==> config.mk <==
export PLATFORM = asap7
export DESIGN_NAME = irq_ctrl
export DESIGN_NICKNAME = d
export VERILOG_FILES = /design/src/rtl/irq_ctrl_pkg.sv /design/src/rtl/irq_prio_enc.sv /design/src/rtl/irq_ctrl.sv
export SDC_FILE = /design/constraint.sdc
export NUM_CORES = 1
export LEC_CHECK = 0
export BUFFER_PORTS_ARGS = -buffer_cell BUFx2_ASAP7_75t_R
export CAP_MARGIN = 20
export CORE_MARGIN = 0.75
export CORE_UTILIZATION = 25
export CORNER = WC
export CTS_CLUSTER_DIAMETER = 8
export DETAILED_ROUTE_END_ITERATION = 10
export PLACE_DENSITY = 0.53
export SYNTH_ARGS = -nofsm -noshare
export SYNTH_HDL_FRONTEND = slang
export SYNTH_SLANG_ARGS = --single-unit
export TNS_END_PERCENT = 50
==> constraint.sdc <==
# times in ps, capacitances in fF
create_clock -name clk -period 360 [get_ports clk]
set_input_delay 36 -clock clk [delete_from_list [all_inputs] [get_ports clk]]
set_output_delay 36 -clock clk [all_outputs]
set_load 5 [all_outputs]
==> src/rtl/irq_ctrl_pkg.sv <==
// rtl/irq_ctrl_pkg.sv - shared constants and FSM encoding for irq_ctrl
//   Register word indices within the 0x7f20 window, base address, state enum.
package irq_ctrl_pkg;

  localparam logic [31:0] BASE_ADDR = 32'h00007f20;

  localparam logic [1:0] REG_PEND = 2'd0;
  localparam logic [1:0] REG_MASK = 2'd1;
  localparam logic [1:0] REG_MODE = 2'd2;
  localparam logic [1:0] REG_STAT = 2'd3;

  typedef enum logic [1:0] {
    IDLE  = 2'd0,
    ARMED = 2'd1,
    BUSY  = 2'd2
  } state_t;

endpackage

==> src/rtl/irq_prio_enc.sv <==
// rtl/irq_prio_enc.sv - lowest-index-wins priority encoder
//   req   in  N_IRQ  request vector, bit 0 highest priority
//   valid out 1      any request set
//   idx   out 3      index of the lowest set bit (0 when none)
module irq_prio_enc #(
  parameter int N_IRQ = 3
) (
  input  logic [N_IRQ-1:0] req,
  output logic             valid,
  output logic [2:0]       idx
);

  always_comb begin
    valid = |req;
    idx   = 3'd0;
    // Scan downward so the lowest set index is the last one written.
    for (int i = N_IRQ - 1; i >= 0; i--) begin
      if (req[i]) idx = 3'(i);
    end
  end

endmodule

==> src/rtl/irq_ctrl.sv <==
// rtl/irq_ctrl.sv - memory-mapped interrupt controller for the device bus
//   clk     in  1      system clock
//   reset   in  1      synchronous, active-low
//   Addr    in  30     word address, [3:2] selects PEND/MASK/MODE/STATUS
//   WD      in  32     write data
//   WE      in  1      write enable (already decoded for this window)
//   RD      out 32     read data, combinational from Addr[3:2]
//   irq_in  in  N_IRQ  raw lines: [0] DEV0, [1] DEV1, [2] external
//   int_ack in  1      CP0 exception-entry pulse
//   HWInt   out [7:2]  one-hot line of the armed source, else 0
module irq_ctrl
  import irq_ctrl_pkg::*;
#(
  parameter int N_IRQ = 3
) (
  input  logic             clk,
  input  logic             reset,
  input  logic [31:2]      Addr,
  input  logic [31:0]      WD,
  input  logic             WE,
  output logic [31:0]      RD,
  input  logic [N_IRQ-1:0] irq_in,
  input  logic             int_ack,
  output logic [7:2]       HWInt
);

  logic [N_IRQ-1:0] pending;
  logic [N_IRQ-1:0] mask;
  logic [N_IRQ-1:0] mode;
  logic [N_IRQ-1:0] irq_q;
  logic [N_IRQ-1:0] elig;
  logic [N_IRQ-1:0] pend_next;
  logic [2:0]       id;
  logic [2:0]       sel;
  logic             sel_valid;
  state_t           state;
  state_t           state_next;

  logic wr_pend;
  logic wr_mask;
  logic wr_mode;
  logic wr_eoi;
  logic take_ack;

  // Upper address bits and unused write-data bits carry no meaning here.
  logic unused_bits;
  assign unused_bits = ^{Addr[31:4], WD[31:N_IRQ]};

  assign wr_pend = WE && (Addr[3:2] == REG_PEND);
  assign wr_mask = WE && (Addr[3:2] == REG_MASK);
  assign wr_mode = WE && (Addr[3:2] == REG_MODE);
  assign wr_eoi  = WE && (Addr[3:2] == REG_STAT);

  assign elig = pending & mask;

  irq_prio_enc #(.N_IRQ(N_IRQ)) u_prio_enc (
    .req   (elig),
    .valid (sel_valid),
    .idx   (sel)
  );

  assign take_ack = (state == ARMED) && int_ack && sel_valid;

  // Edge lines: a fresh rising edge wins over any clear in the same cycle;
  // clears come from W1C or from acknowledging the selected line.
  // Level lines simply mirror the input, so clears cannot stick.
  always_comb begin
    pend_next = '0;
    for (int i = 0; i < N_IRQ; i++) begin
      if (mode[i]) begin
        pend_next[i] = (irq_in[i] & ~irq_q[i])
                     | (pending[i] & ~((wr_pend & WD[i]) | (take_ack & (sel == 3'(i)))));
      end else begin
        pend_next[i] = irq_in[i];
      end
    end
  end

  always_ff @(posedge clk) begin
    if (!reset) begin
      pending <= '0;
      mask    <= '0;
      mode    <= '0;
      irq_q   <= '0;
      id      <= 3'd0;
    end else begin
      pending <= pend_next;
      irq_q   <= irq_in;
      if (wr_mask) mask <= WD[N_IRQ-1:0];
      if (wr_mode) mode <= WD[N_IRQ-1:0];
      if (take_ack) id <= sel;
    end
  end

  always_ff @(posedge clk) begin
    if (!reset) state <= IDLE;
    else        state <= state_next;
  end

  always_comb begin
    state_next = state;
    case (state)
      IDLE: begin
        if (sel_valid) state_next = ARMED;
      end
      ARMED: begin
        if (!sel_valid)   state_next = IDLE;
        else if (int_ack) state_next = BUSY;
      end
      BUSY: begin
        if (wr_eoi) state_next = IDLE;
      end
      default: state_next = IDLE;
    endcase
  end

  // HWInt follows sel while armed so a higher-priority arrival takes over.
  always_comb begin
    HWInt = 6'b000000;
    if ((state == ARMED) && sel_valid) HWInt = 6'b000001 << sel;
  end

  always_comb begin
    RD = 32'd0;
    case (Addr[3:2])
      REG_PEND: RD = {{(32-N_IRQ){1'b0}}, pending};
      REG_MASK: RD = {{(32-N_IRQ){1'b0}}, mask};
      REG_MODE: RD = {{(32-N_IRQ){1'b0}}, mode};
      REG_STAT: RD = {(state == BUSY), 28'd0, id};
      default:  RD = 32'd0;
    endcase
  end

endmodule

# Word-level counts from Yosys, hierarchy flattened
# Index checks and enable logic that the tools add are counted.
[word_totals]
register_bits = 17
output_inout_bits = 38
word_cells = 67
[op_classes]
eq_ne = 10
n_shift = 1
mux = 13
n_bitwise = 25
n_reduce_logical = 12
[ops]
columns = ["cell", "n"]
rows = [
  ["case mux 32 bit (4 select lines)", 1],
  ["two-way mux 2 bit", 7],
  ["AND 1 bit", 12],
  ["logical AND 1 bit", 7],
  ["equality test 2 bit, second input constant", 3],
  ["two-way mux 6 bit", 1],
  ["NOT 1 bit", 6],
  ["bitwise OR 1 bit", 6],
  ["case mux 2 bit (3 select lines)", 1],
  ["<< shifter 1 x 3 -> 6 bit, first input constant", 1],
  ["equality test 2 x 1 -> 1 bit, second input constant", 2],
  ["logical NOT 2 bit", 2],
  ["!= test 2 bit, second input constant", 2],
  ["AND 3 bit", 1],
  ["equality test 3 x 1 -> 1 bit, second input constant", 1],
  ["equality test 3 x 2 -> 1 bit, second input constant", 1],
  ["logical NOT 3 bit", 1],
  ["two-way mux 1 bit", 3],
  ["!= test 3 bit, second input constant", 1],
  ["AND reduction 3 bit", 1],
  ["OR reduction 3 bit", 1],
]

# Longest topological paths before layout
# Gate-level depths: netlist (run 1).
[depth]
ltp_word = 11
depth_mapped = 5

# Cells and area by module
# Synthesis (run 1) repeated with hierarchy kept, for this count alone.
[unflattened]
cells_unflattened = 153
hier_area_um2 = 16.271
[modules_own_cells]
columns = ["mod", "n_inst", "cells_each", "area_each_um2", "seq_area_each_um2"]
rows = [
  ["irq_ctrl", 1, 146, 15.776, 4.957],
  ["irq_prio_enc", 1, 7, 0.496, 0.000],
]

# Worst setup path before layout (run 1)
# No wires, ideal clock.
[synth_timing]
path_type = "register -> output"
from = "reg pending[0]"
to = "out HWInt[4] in the netlist's numbering"
t_arrival_ps = 269.9
slack_ps = 54.1
stages_incl_launch_ff = 5
n_path_buf = 0
path_cell_list = "DFFHQNx1 OAI22x1 OR3x1 INVx1 AND3x1"
[synth_via]
elab_chain_cells = 4
[synth_rtl]
columns = ["item", "line_no", "source"]
rows = [
  ["start, declared", "irq_ctrl.sv:27", "logic [N_IRQ-1:0] pending;"],
  ["start signal, assigned", "irq_ctrl.sv:87", "pending <= pend_next;"],
  ["AND 3 bit *", "irq_ctrl.sv:54", "assign elig = pending & mask;"],
  ["two-way mux 2 bit or OR reduction 3 bit (tied branches)", "irq_prio_enc.sv:18, irq_prio_enc.sv:14", ""],
  ["<< shifter 1 x 3 -> 6 bit or logical AND 1 bit (tied branches)", "irq_ctrl.sv:120", "if ((state == ARMED) && sel_valid) HWInt = 6'b000001 << sel;"],
  ["two-way mux 6 bit *", "irq_ctrl.sv:120", ""],
  ["end, declared", "irq_ctrl.sv:24", "output logic [7:2] HWInt"],
]
# Every way passes the cells marked *; elsewhere a longest branch is shown, timed or not.

# Worst setup path in the final report (run 1)
# Ends and elaborated chain as after synthesis.

==> flow_metrics.env, run 1 <==
export IMPL_final_layout_size_suffix_gt1_frac=0.360
export IMPL_rrSetupSlack_ps=24
export IMPL_detail_route_first_pass_iterations=2
export IMPL_totalWireLength_um=274
export IMPL_grt_pass1_vias=1009
export IMPL_grt_pass1_wl_um=446
export IMPL_buffer_ports_inserted=18
export IMPL_timing_final_crit_share=1.10
export IMPL_yosys_area_share_simple=0.225
export IMPL_critical_path_startpoint_type="flip-flop"
export IMPL_totalPowerFinal_mw=0.0930
export IMPL_relSlewSlack=0.736
export IMPL_synth_seq_area_share=0.316
export IMPL_syn_instance_count=138
export IMPL_powerDensity_nw_per_um2=5350
export IMPL_synth_compound_area_share=0.213
export IMPL_synth_seq_cells=16
export IMPL_clock_fmax_mhz=2520
export IMPL_multiInputGateArea_um2=6.47
export IMPL_hold_violations=0
export IMPL_timing_hold_ws_ps=6.04
export IMPL_syn2layout_area_growth_pct=17.7
export IMPL_fillerInstances=319
export IMPL_critical_path_class="flip-flop to primary output"
export IMPL_worst_endpoint_required_ps=324
export IMPL_finalMaxSlewViolations=0
export IMPL_synth_comb_area_leader="buffers and inverters"
export IMPL_vias=1034
export IMPL_max_cap_violations=0
export IMPL_floorplan_die_height_um=9.19
export IMPL_avgViaCountPerCell=4.76
export IMPL_detail_route_drc_violations=0
export IMPL_final_antenna_net_count=0
export IMPL_violations="setup timing"
export IMPL_pre_cts_slack_ps=28.3
export IMPL_skew_ps=5.10
export IMPL_post_synthesis_adder_cell_area_fraction=0
export IMPL_synthesis_area_um2=14.8
export IMPL_core_um2=58.0
export IMPL_std_cell_rows=28
export IMPL_final_estimated_routing_congestion_in_global_placement=0.529
export IMPL_cts_buffer_depth=2
export IMPL_start_util=0.255
export IMPL_grt_total_usage=0.0414
export IMPL_routedWlPerCell_um=1.26
export IMPL_post_place_cell_area_um2=16.4
export IMPL_sequential_cell_area_um2=4.67
export IMPL_whs_path_depth=3
export IMPL_worstHoldPathType="input pin to flip-flop"
export IMPL_number_of_cells_traversed_by_the_worst_register_to_register_path=5
export IMPL_crit_arrival_ps=361
export IMPL_place_detailed_hpwl_um=218
export IMPL_setup_total_negative_slack_ps=-62.3
export IMPL_period_minus_slack_ps=397
export IMPL_largest_net_degree_at_the_start_of_global_routing=16
export IMPL_drt_first_iter_violations=13
export IMPL_yosys_area_share_xor_xnor=0
export IMPL_yosys_warnings=1
export IMPL_final_common_cell="TIELOx1"
export IMPL_final_util=0.300
export IMPL_setup_viol_count_final=3
export IMPL_fp_dieArea_um2=84.4
export IMPL_clock_tree_from_tritoncts="done"
export IMPL_finish_net_count=231
export IMPL_path_clk_slew_ps=46
export IMPL_ir_drop_mv=1.04
export IMPL_cts_htree_levels=1
export IMPL_worst_slew_pin_transition_ps=84.5
export IMPL_leakagePower_nw=194
export IMPL_tritoncts_num_buffers=3
export IMPL_avgSynthCellArea_um2=0.107
export IMPL_finish_cell_count_without_fillers=217
export IMPL_setup_ws_ps=-36.5
export IMPL_antenna_diode_count=0
export IMPL_worst_path_max_fanout=4
export IMPL_post_route_cell_area_um2=17.4
export IMPL_grt_setup_unrepaired="true"
export IMPL_number_of_cells_in_the_design_after_placement=206
export IMPL_clockRootBuffer="BUFx2"
export IMPL_insertion_delay_ps=66
export IMPL_pin_count=107
export IMPL_outcome="finished, violations left"
export IMPL_netlist_cell_type_count=22
export IMPL_layout_common_cells="TIELOx1 (31), BUFx2 (25), INVx1 (16), DFFHQNx1 (16), OA211x2 (12)"
export IMPL_cts_sinks=16
export IMPL_grt_overflow_total=0
export IMPL_cp_end_kind="primary output"
export IMPL_die_width_um=9.19
[per-layer routing]
layer  global-route usage  wire [µm]  vias up
M7                      0          0        -
M6                      0          0        0
M5                 0.0261         18        0
M4                 0.0206         23       26
M3                 0.0683        110       66
M2                 0.0904        122      510
M1                      -          -      432
[where the power goes]
part | internal, mW | switching [mW]
logic | 0.00783 | 0.0160
clock network | 0.0106 | 0.0136
registers | 0.0430 | 0.00178
total | 0.0615 | 0.0313
[area by class of cell]
type,instances,area share
clock buffers,4,0.0193
inverters,17,0.0436
multi-input cells,65,0.372
flip-flops and latches,16,0.268
well taps,56,0.0940
tie cells,31,0.0780
repair buffers,28,0.124
[cells by family after synthesis]
family                 after synthesis
other                                1
and+or+nand+nor                     36
buffers and inverters               56
AOI/OAI and AO/OA                   29
DFF                                 16
[state kept, by name, indices dropped and copies added, names as in the netlist]
register and cells:
mask 3, id 2, pending 3, state 2, mode 3, irq_q 3
[synth_stat cells]
master | number | share of area
AND2x2 | 3 | 0.018
TIELOx1 | 1 | 0.0030
OA211x2 | 12 | 0.095
AO21x1 | 7 | 0.041
NOR2x1 | 3 | 0.018
AO21x2 | 1 | 0.0069
NOR2x2 | 1 | 0.0099
OR5x1 | 1 | 0.0079
OA21x2 | 3 | 0.021
OAI22x1 | 1 | 0.0099
AO32x1 | 1 | 0.0079
AND2x4 | 1 | 0.0099
AOI21x1 | 2 | 0.016
INVx1 | 17 | 0.050
OR2x2 | 4 | 0.024
AND3x1 | 5 | 0.030
AND4x1 | 2 | 0.014
OAI21x1 | 2 | 0.016
BUFx2 | 39 | 0.19
DFFHQNx1 | 16 | 0.32
OR3x1 | 5 | 0.030
NAND2x1 | 11 | 0.065
[path summary, 6_finish.rpt]
path                    startpoint                    end
max          pending[0]$_SDFF_PN0_               HWInt[4]
min                        int_ack  state[0]$_SDFFE_PN0P_
max reg2reg  pending[0]$_SDFF_PN0_     id[1]$_SDFFE_PN0P_
min reg2reg  state[1]$_SDFFE_PN0P_  state[0]$_SDFFE_PN0P_
[critical path, stage by stage (launching register included)]
cell and delay [ps]:
DFFHQNx1 114, OAI22x1 36, OR3x1 56, INVx1 16, AND3x1 36, BUFx3 36
[repair_timing]
action / 4_1_cts / 5_1_grt
setup buffers: 3 / 1
cloned: 0 / 0
hold buffers: 3 / 0
endpoints found under the setup margin: 5 / 5
hold endpoints to repair: 3 / 0
resized for setup: 7 / 1
pin swaps: 2 / 2
Power figures use the tool's default switching activity.
==> inputs of run 2 (changes only) <==
--- a/config.mk
+++ b/config.mk
@@ -13,6 +13,7 @@
 export CTS_CLUSTER_DIAMETER = 8
 export DETAILED_ROUTE_END_ITERATION = 10
 export PLACE_DENSITY = 0.53
+export REMOVE_ABC_BUFFERS = 1
 export SYNTH_ARGS = -nofsm -noshare
 export SYNTH_HDL_FRONTEND = slang
 export SYNTH_SLANG_ARGS = --single-unit
==> flow_metrics.env, run 2 (same netlist as run 1, synthesis figures left out) <==
export IMPL_outcome="finished, violations left"
export IMPL_violations="setup timing"
export IMPL_sequential_cell_area_um2=4.67
export IMPL_worst_hold_startpoint="int_ack"
export IMPL_floorplan_die_height_um=9.19
export IMPL_clock_tree_from_tritoncts="done"
export IMPL_path_clk_slew_ps=46
export IMPL_fp_dieArea_um2=84.4
export IMPL_timing_hold_ws_ps=5.72
export IMPL_critical_path_startpoint_type="flip-flop"
export IMPL_total_stage_count_of_the_critical_path=5
export IMPL_core_um2=58.0
export IMPL_ir_drop_mv=1.23
export IMPL_setup_total_negative_slack_ps=-111
export IMPL_path_cells="OAI22x1 > OR3x1 > INVx1 > AND3x1 > BUFx3"
export IMPL_reg2reg_from="mask[0]$_SDFFE_PN0P_"
export IMPL_detail_route_first_pass_iterations=2
export IMPL_std_cell_rows=28
export IMPL_finish_net_count=230
export IMPL_pin_count=107
export IMPL_cts_buffer_depth=2
export IMPL_detail_route_drc_violations=0
export IMPL_routedWlPerCell_um=1.30
export IMPL_final_common_cell="TIELOx1"
export IMPL_hold_violations=0
export IMPL_grt_pass1_vias=1021
export IMPL_number_of_cells_in_the_design_after_placement=207
export IMPL_critical_path_class="flip-flop to primary output"
export IMPL_relSlewSlack=0.726
export IMPL_clockRootBuffer="BUFx2"
export IMPL_cp_end_kind="primary output"
export IMPL_finish_cell_count_without_fillers=216
export IMPL_insertion_delay_ps=65
export IMPL_critical_path_reg2reg_endpoint="pending[1]$_SDFF_PN0_"
export IMPL_final_estimated_routing_congestion_in_global_placement=0.516
export IMPL_place_detailed_hpwl_um=226
export IMPL_grt_setup_unrepaired="true"
export IMPL_tritoncts_num_buffers=3
export IMPL_largest_net_degree_at_the_start_of_global_routing=16
export IMPL_cpLargestDelayFamily="flip-flops"
export IMPL_multiInputGateArea_um2=6.47
export IMPL_skew_ps=5.49
export IMPL_finalMaxSlewViolations=0
export IMPL_die_width_um=9.19
export IMPL_setup_ws_ps=-36.8
export IMPL_syn2layout_area_growth_pct=17.0
export IMPL_max_cap_violations=0
export IMPL_rrSetupSlack_ps=40
export IMPL_setup_viol_count_final=4
export IMPL_vias=1067
export IMPL_leakagePower_nw=191
export IMPL_powerDensity_nw_per_um2=5360
export IMPL_drt_first_iter_violations=12
export IMPL_total_buffers_and_inverters_traversed_by_the_critical_path=2
export IMPL_buffer_ports_inserted=18
export IMPL_grt_overflow_total=0
export IMPL_critical_path_slowest_cell="DFFHQNx1"
export IMPL_totalWireLength_um=281
export IMPL_worst_endpoint_required_ps=324
export IMPL_clock_fmax_mhz=2520
export IMPL_crit_arrival_ps=361
export IMPL_number_of_cells_traversed_by_the_worst_register_to_register_path=4
export IMPL_start_util=0.255
export IMPL_final_antenna_net_count=0
export IMPL_worstHoldPathType="input pin to flip-flop"
export IMPL_fillerInstances=306
export IMPL_whs_path_depth=3
export IMPL_layout_common_cells="TIELOx1 (31), BUFx2 (24), INVx1 (16), DFFHQNx1 (16), OA211x2 (12)"
export IMPL_totalPowerFinal_mw=0.0926
export IMPL_final_layout_size_suffix_gt1_frac=0.356
export IMPL_period_minus_slack_ps=397
export IMPL_worst_slew_pin_transition_ps=87.6
export IMPL_cts_htree_levels=1
export IMPL_max_stage_delay_ps=114
export IMPL_whs_endpoint="state[0]$_SDFFE_PN0P_"
export IMPL_avgViaCountPerCell=4.94
export IMPL_timing_final_crit_share=1.10
export IMPL_grt_pass1_wl_um=453
export IMPL_grt_total_usage=0.0423
export IMPL_cts_sinks=16
export IMPL_worst_path_max_fanout=4
export IMPL_antenna_diode_count=0
[run 2: changes by cell type in the layout (fill, tap and decap cells not counted), sizes merged]
cell	change
BUF	-1
[run 2: layer usage]
metal  wire (µm)  vias to the layer above  global-route usage
M5            21                        0              0.0231
M2           119                      534              0.0964
M3           115                       74              0.0690
M6             0                        0                   0
M4            25                       29              0.0206
M1             -                      430                   -
M7             0                        -                   0
[run 2: worst max-delay path by stage]
stage,from,to,slack (ps)
final,mask[0]$_SDFFE_PN0P_,HWInt[4],-37
after detailed placement,mask[0]$_SDFFE_PN0P_,HWInt[4],25
after floorplan,pending[0]$_SDFF_PN0_,HWInt[4],54
after CTS,mask[0]$_SDFFE_PN0P_,HWInt[4],-38
after global routing,mask[0]$_SDFFE_PN0P_,HWInt[4],-53
after global placement,mask[0]$_SDFFE_PN0P_,HWInt[4],26
[run 2: where the power goes]
group | leakage [nW] | internal, mW | switching (mW) | total [mW]
Clock | 4.71 | 0.0106 | 0.0133 | 0.0239
Sequential | 43.3 | 0.0431 | 0.00186 | 0.0450
Combinational | 143 | 0.00771 | 0.0159 | 0.0238
Total | 191 | 0.0614 | 0.0310 | 0.0926
[run 2: worst register-to-register path, stage delays in order (launching register included)]
cell	delay, ps
DFFHQNx1	114
NOR2x2	37
OR5x1	83
OR2x2	46
AO21x2	39
[run 2: metrics by stage]
stage	utilization	worst slack (ps)	instance area, µm²
detailed placement	0.284	25.4	16.5
global route	0.298	-52.8	17.3
global placement	0.284	25.9	16.5
floorplan	-	54.1	13.2
CTS	0.298	-38.3	17.3
finish	0.298	-36.8	17.3
[run 2: layout make-up]
cell class | instances | area share
timing repair buffer | 27 | 0.119
clock buffer | 4 | 0.0194
inverter | 17 | 0.0439
tie | 31 | 0.0785
multi-input combinational | 65 | 0.375
tap | 56 | 0.0945
sequential | 16 | 0.270
[run 2: repair_timing]
action                     in CTS  in global routing
setup endpoints to repair       5                  5
hold buffers                    3                  0
pin swaps                       2                  0
setup buffers                   2                  0
gates resized for setup         6                  0
hold endpoints to repair        3                  0
==> inputs of run 3 (changes only) <==
--- a/config.mk
+++ b/config.mk
@@ -10,6 +10,7 @@
 export CORE_MARGIN = 0.75
 export CORE_UTILIZATION = 25
 export CORNER = WC
+export CTS_BUF_LIST = BUFx4_ASAP7_75t_R
 export CTS_CLUSTER_DIAMETER = 8
 export DETAILED_ROUTE_END_ITERATION = 10
 export PLACE_DENSITY = 0.53
==> flow_metrics.env, run 3 (same netlist as run 1, synthesis figures left out) <==
export IMPL_avgViaCountPerCell=4.82
export IMPL_syn2layout_area_growth_pct=22.1
export IMPL_seq_power_share=0.469
export IMPL_grt_setup_unrepaired="true"
export IMPL_number_of_cells_in_the_design_after_placement=207
export IMPL_antenna_diode_count=0
export IMPL_violations="setup timing"
export IMPL_whs_endpoint="state[0]$_SDFFE_PN0P_"
export IMPL_m4_length_um=25
export IMPL_clockRootBuffer="BUFx4"
export IMPL_vias=1075
export IMPL_start_util=0.255
export IMPL_clock_tree_from_tritoncts="done"
export IMPL_hold_violations=0
export IMPL_ir_drop_mv=1.46
export IMPL_finalMaxSlewViolations=0
export IMPL_sw_frac_of_total=0.329
export IMPL_pin_count=107
export IMPL_powerDensity_nw_per_um2=5330
export IMPL_worst_path_max_fanout=4
export IMPL_power_share_clock=0.269
export IMPL_final_antenna_net_count=0
export IMPL_rrSetupSlack_ps=19
export IMPL_layout_common_cells="TIELOx1 (31), BUFx2 (22), DFFHQNx1 (16)"
export IMPL_outcome="finished, violations left"
export IMPL_route_layer_m2_wl_um=121
export IMPL_largest_net_degree_at_the_start_of_global_routing=16
export IMPL_leakagePower_nw=212
export IMPL_whs_path_depth=3
export IMPL_detail_route_first_pass_iterations=3
export IMPL_comb_power_share=0.263
export IMPL_pre_cts_slack_ps=25.4
export IMPL_critical_path_startpoint_type="flip-flop"
export IMPL_cp_end_kind="primary output"
export IMPL_crit_arrival_ps=354
export IMPL_final_estimated_routing_congestion_in_global_placement=0.516
export IMPL_grt_pass1_vias=1052
export IMPL_relSlewSlack=0.725
export IMPL_grt_overflow_total=0
export IMPL_clock_fmax_mhz=2560
export IMPL_std_cell_rows=28
export IMPL_max_stage_delay_ps=103
export IMPL_fp_dieArea_um2=84.4
export IMPL_cts_htree_levels=1
export IMPL_path_cells="OAI22x1 > OR3x1 > INVx1 > AND3x1 > BUFx3"
export IMPL_place_detailed_hpwl_um=226
export IMPL_critical_path_class="flip-flop to primary output"
export IMPL_buffer_ports_inserted=18
export IMPL_skew_ps=4.23
export IMPL_internal_power_mw=0.0643
export IMPL_grt_total_usage=0.0428
export IMPL_critical_path_slowest_cell="DFFHQNx1"
export IMPL_finish_cell_count_without_fillers=223
export IMPL_final_common_cell="TIELOx1"
export IMPL_period_minus_slack_ps=390
export IMPL_tritoncts_num_buffers=3
export IMPL_routedWlPerCell_um=1.29
export IMPL_setup_viol_count_final=5
export IMPL_totalWireLength_um=288
export IMPL_final_layout_size_suffix_gt1_frac=0.389
export IMPL_number_of_cells_traversed_by_the_worst_register_to_register_path=6
export IMPL_highest_signal_layer="M5"
export IMPL_cts_sinks=16
export IMPL_worst_endpoint_required_ps=324
export IMPL_m3_wirelength_um=121
export IMPL_switchingPower_mw=0.0316
export IMPL_insertion_delay_ps=73
export IMPL_worst_hold_startpoint="int_ack"
export IMPL_grt_pass1_wl_um=462
export IMPL_max_cap_violations=0
export IMPL_path_clk_slew_ps=31
export IMPL_die_width_um=9.19
export IMPL_timing_hold_ws_ps=2.98
export IMPL_detail_route_drc_violations=0
export IMPL_setup_ws_ps=-30.2
export IMPL_critical_path_reg2reg_endpoint="pending[1]$_SDFF_PN0_"
export IMPL_worstHoldPathType="input pin to flip-flop"
export IMPL_finish_net_count=237
export IMPL_reg2reg_from="mask[0]$_SDFFE_PN0P_"
export IMPL_cts_buffer_depth=2
export IMPL_timing_final_crit_share=1.08
export IMPL_worst_slew_pin_transition_ps=88.0
export IMPL_core_um2=58.0
export IMPL_drt_first_iter_violations=8
export IMPL_floorplan_die_height_um=9.19
## run 3: cell types whose count changed in the layout (fill, tap and decap cells not counted)
cell    before  now
INVx2        1    3
BUFx3        6   10
BUFx4f       1    0
BUFx2       24   22
INVx1       16   15
BUFx6f       0    2
BUFx4        0    3
## run 3: power groups by stage
stage / Combinational (mW) / Clock [mW] / Sequential (mW)
after CTS: 0.0245 / 0.0265 / 0.0451
after detailed placement: 0.0228 / 0 / 0.0467
final: 0.0252 / 0.0258 / 0.0450
after floorplan: 0.0173 / 0 / 0.0466
after global placement: 0.0227 / 0 / 0.0467
after global routing: 0.0265 / 0.0281 / 0.0451
## run 3: repair_timing
item                       CTS  global route
setup buffers                6             3
setup endpoints to repair    5             6
cloned                       0             0
hold buffers                 3             0
pin swaps                    4             1
hold endpoints to repair     3             0
resized for setup            9             3
## run 3: routing by layer
| metal | track usage | up-vias |
|---|---|---|
| M5 | 0.0201 | 0 |
| M3 | 0.0723 | 73 |
| M6 | 0 | 0 |
| M7 | 0 | - |
| M4 | 0.0206 | 27 |
| M2 | 0.0972 | 531 |
| M1 | - | 444 |
## run 3: cell type report
type	instances	area, µm²
clock buffers	3	0.306
clock inverters	1	0.0583
multi-input cells	65	6.47
fillers	306	39.9
repair buffers	34	2.77
inverters	17	0.773
flip-flops and latches	16	4.67
well taps	56	1.63
tie cells	31	1.36
## run 3: worst max-delay path by stage
stage / start / slack (ps) / endpoint / cells past startpoint
6_report: mask[0]$_SDFFE_PN0P_ / -30 / HWInt[4] / 5
5_1_grt: mask[0]$_SDFFE_PN0P_ / -43 / HWInt[4] / 5
4_1_cts: pending[0]$_SDFF_PN0_ / -35 / HWInt[4] / 5
3_5_place_dp: mask[0]$_SDFFE_PN0P_ / 25 / HWInt[4] / 5
3_3_place_gp: mask[0]$_SDFFE_PN0P_ / 26 / HWInt[4] / 5
2_1_floorplan: pending[0]$_SDFF_PN0_ / 54 / HWInt[4] / 4
## run 3: per-stage QoR
step / setup TNS (ps) / area (µm²) / power [mW] / util
2_1_floorplan: 0 / 13.2 / 0.0639 / -
3_3_place_gp: 0 / 16.5 / 0.0694 / 0.284
3_5_place_dp: 0 / 16.5 / 0.0695 / 0.284
4_1_cts: -123 / 17.7 / 0.0961 / 0.306
5_1_grt: -147 / 18.0 / 0.0997 / 0.311
6_report: -80.4 / 18.0 / 0.0961 / 0.311
## run 3: worst max-delay path, delay by kind of cell (launching register included)
| family | cells | cell delay, ps |
|---|---|---|
| flops | 1 | 103 |
| simple gates | 2 | 91 |
| buf+inv | 2 | 52 |
| compound gates | 1 | 34 |
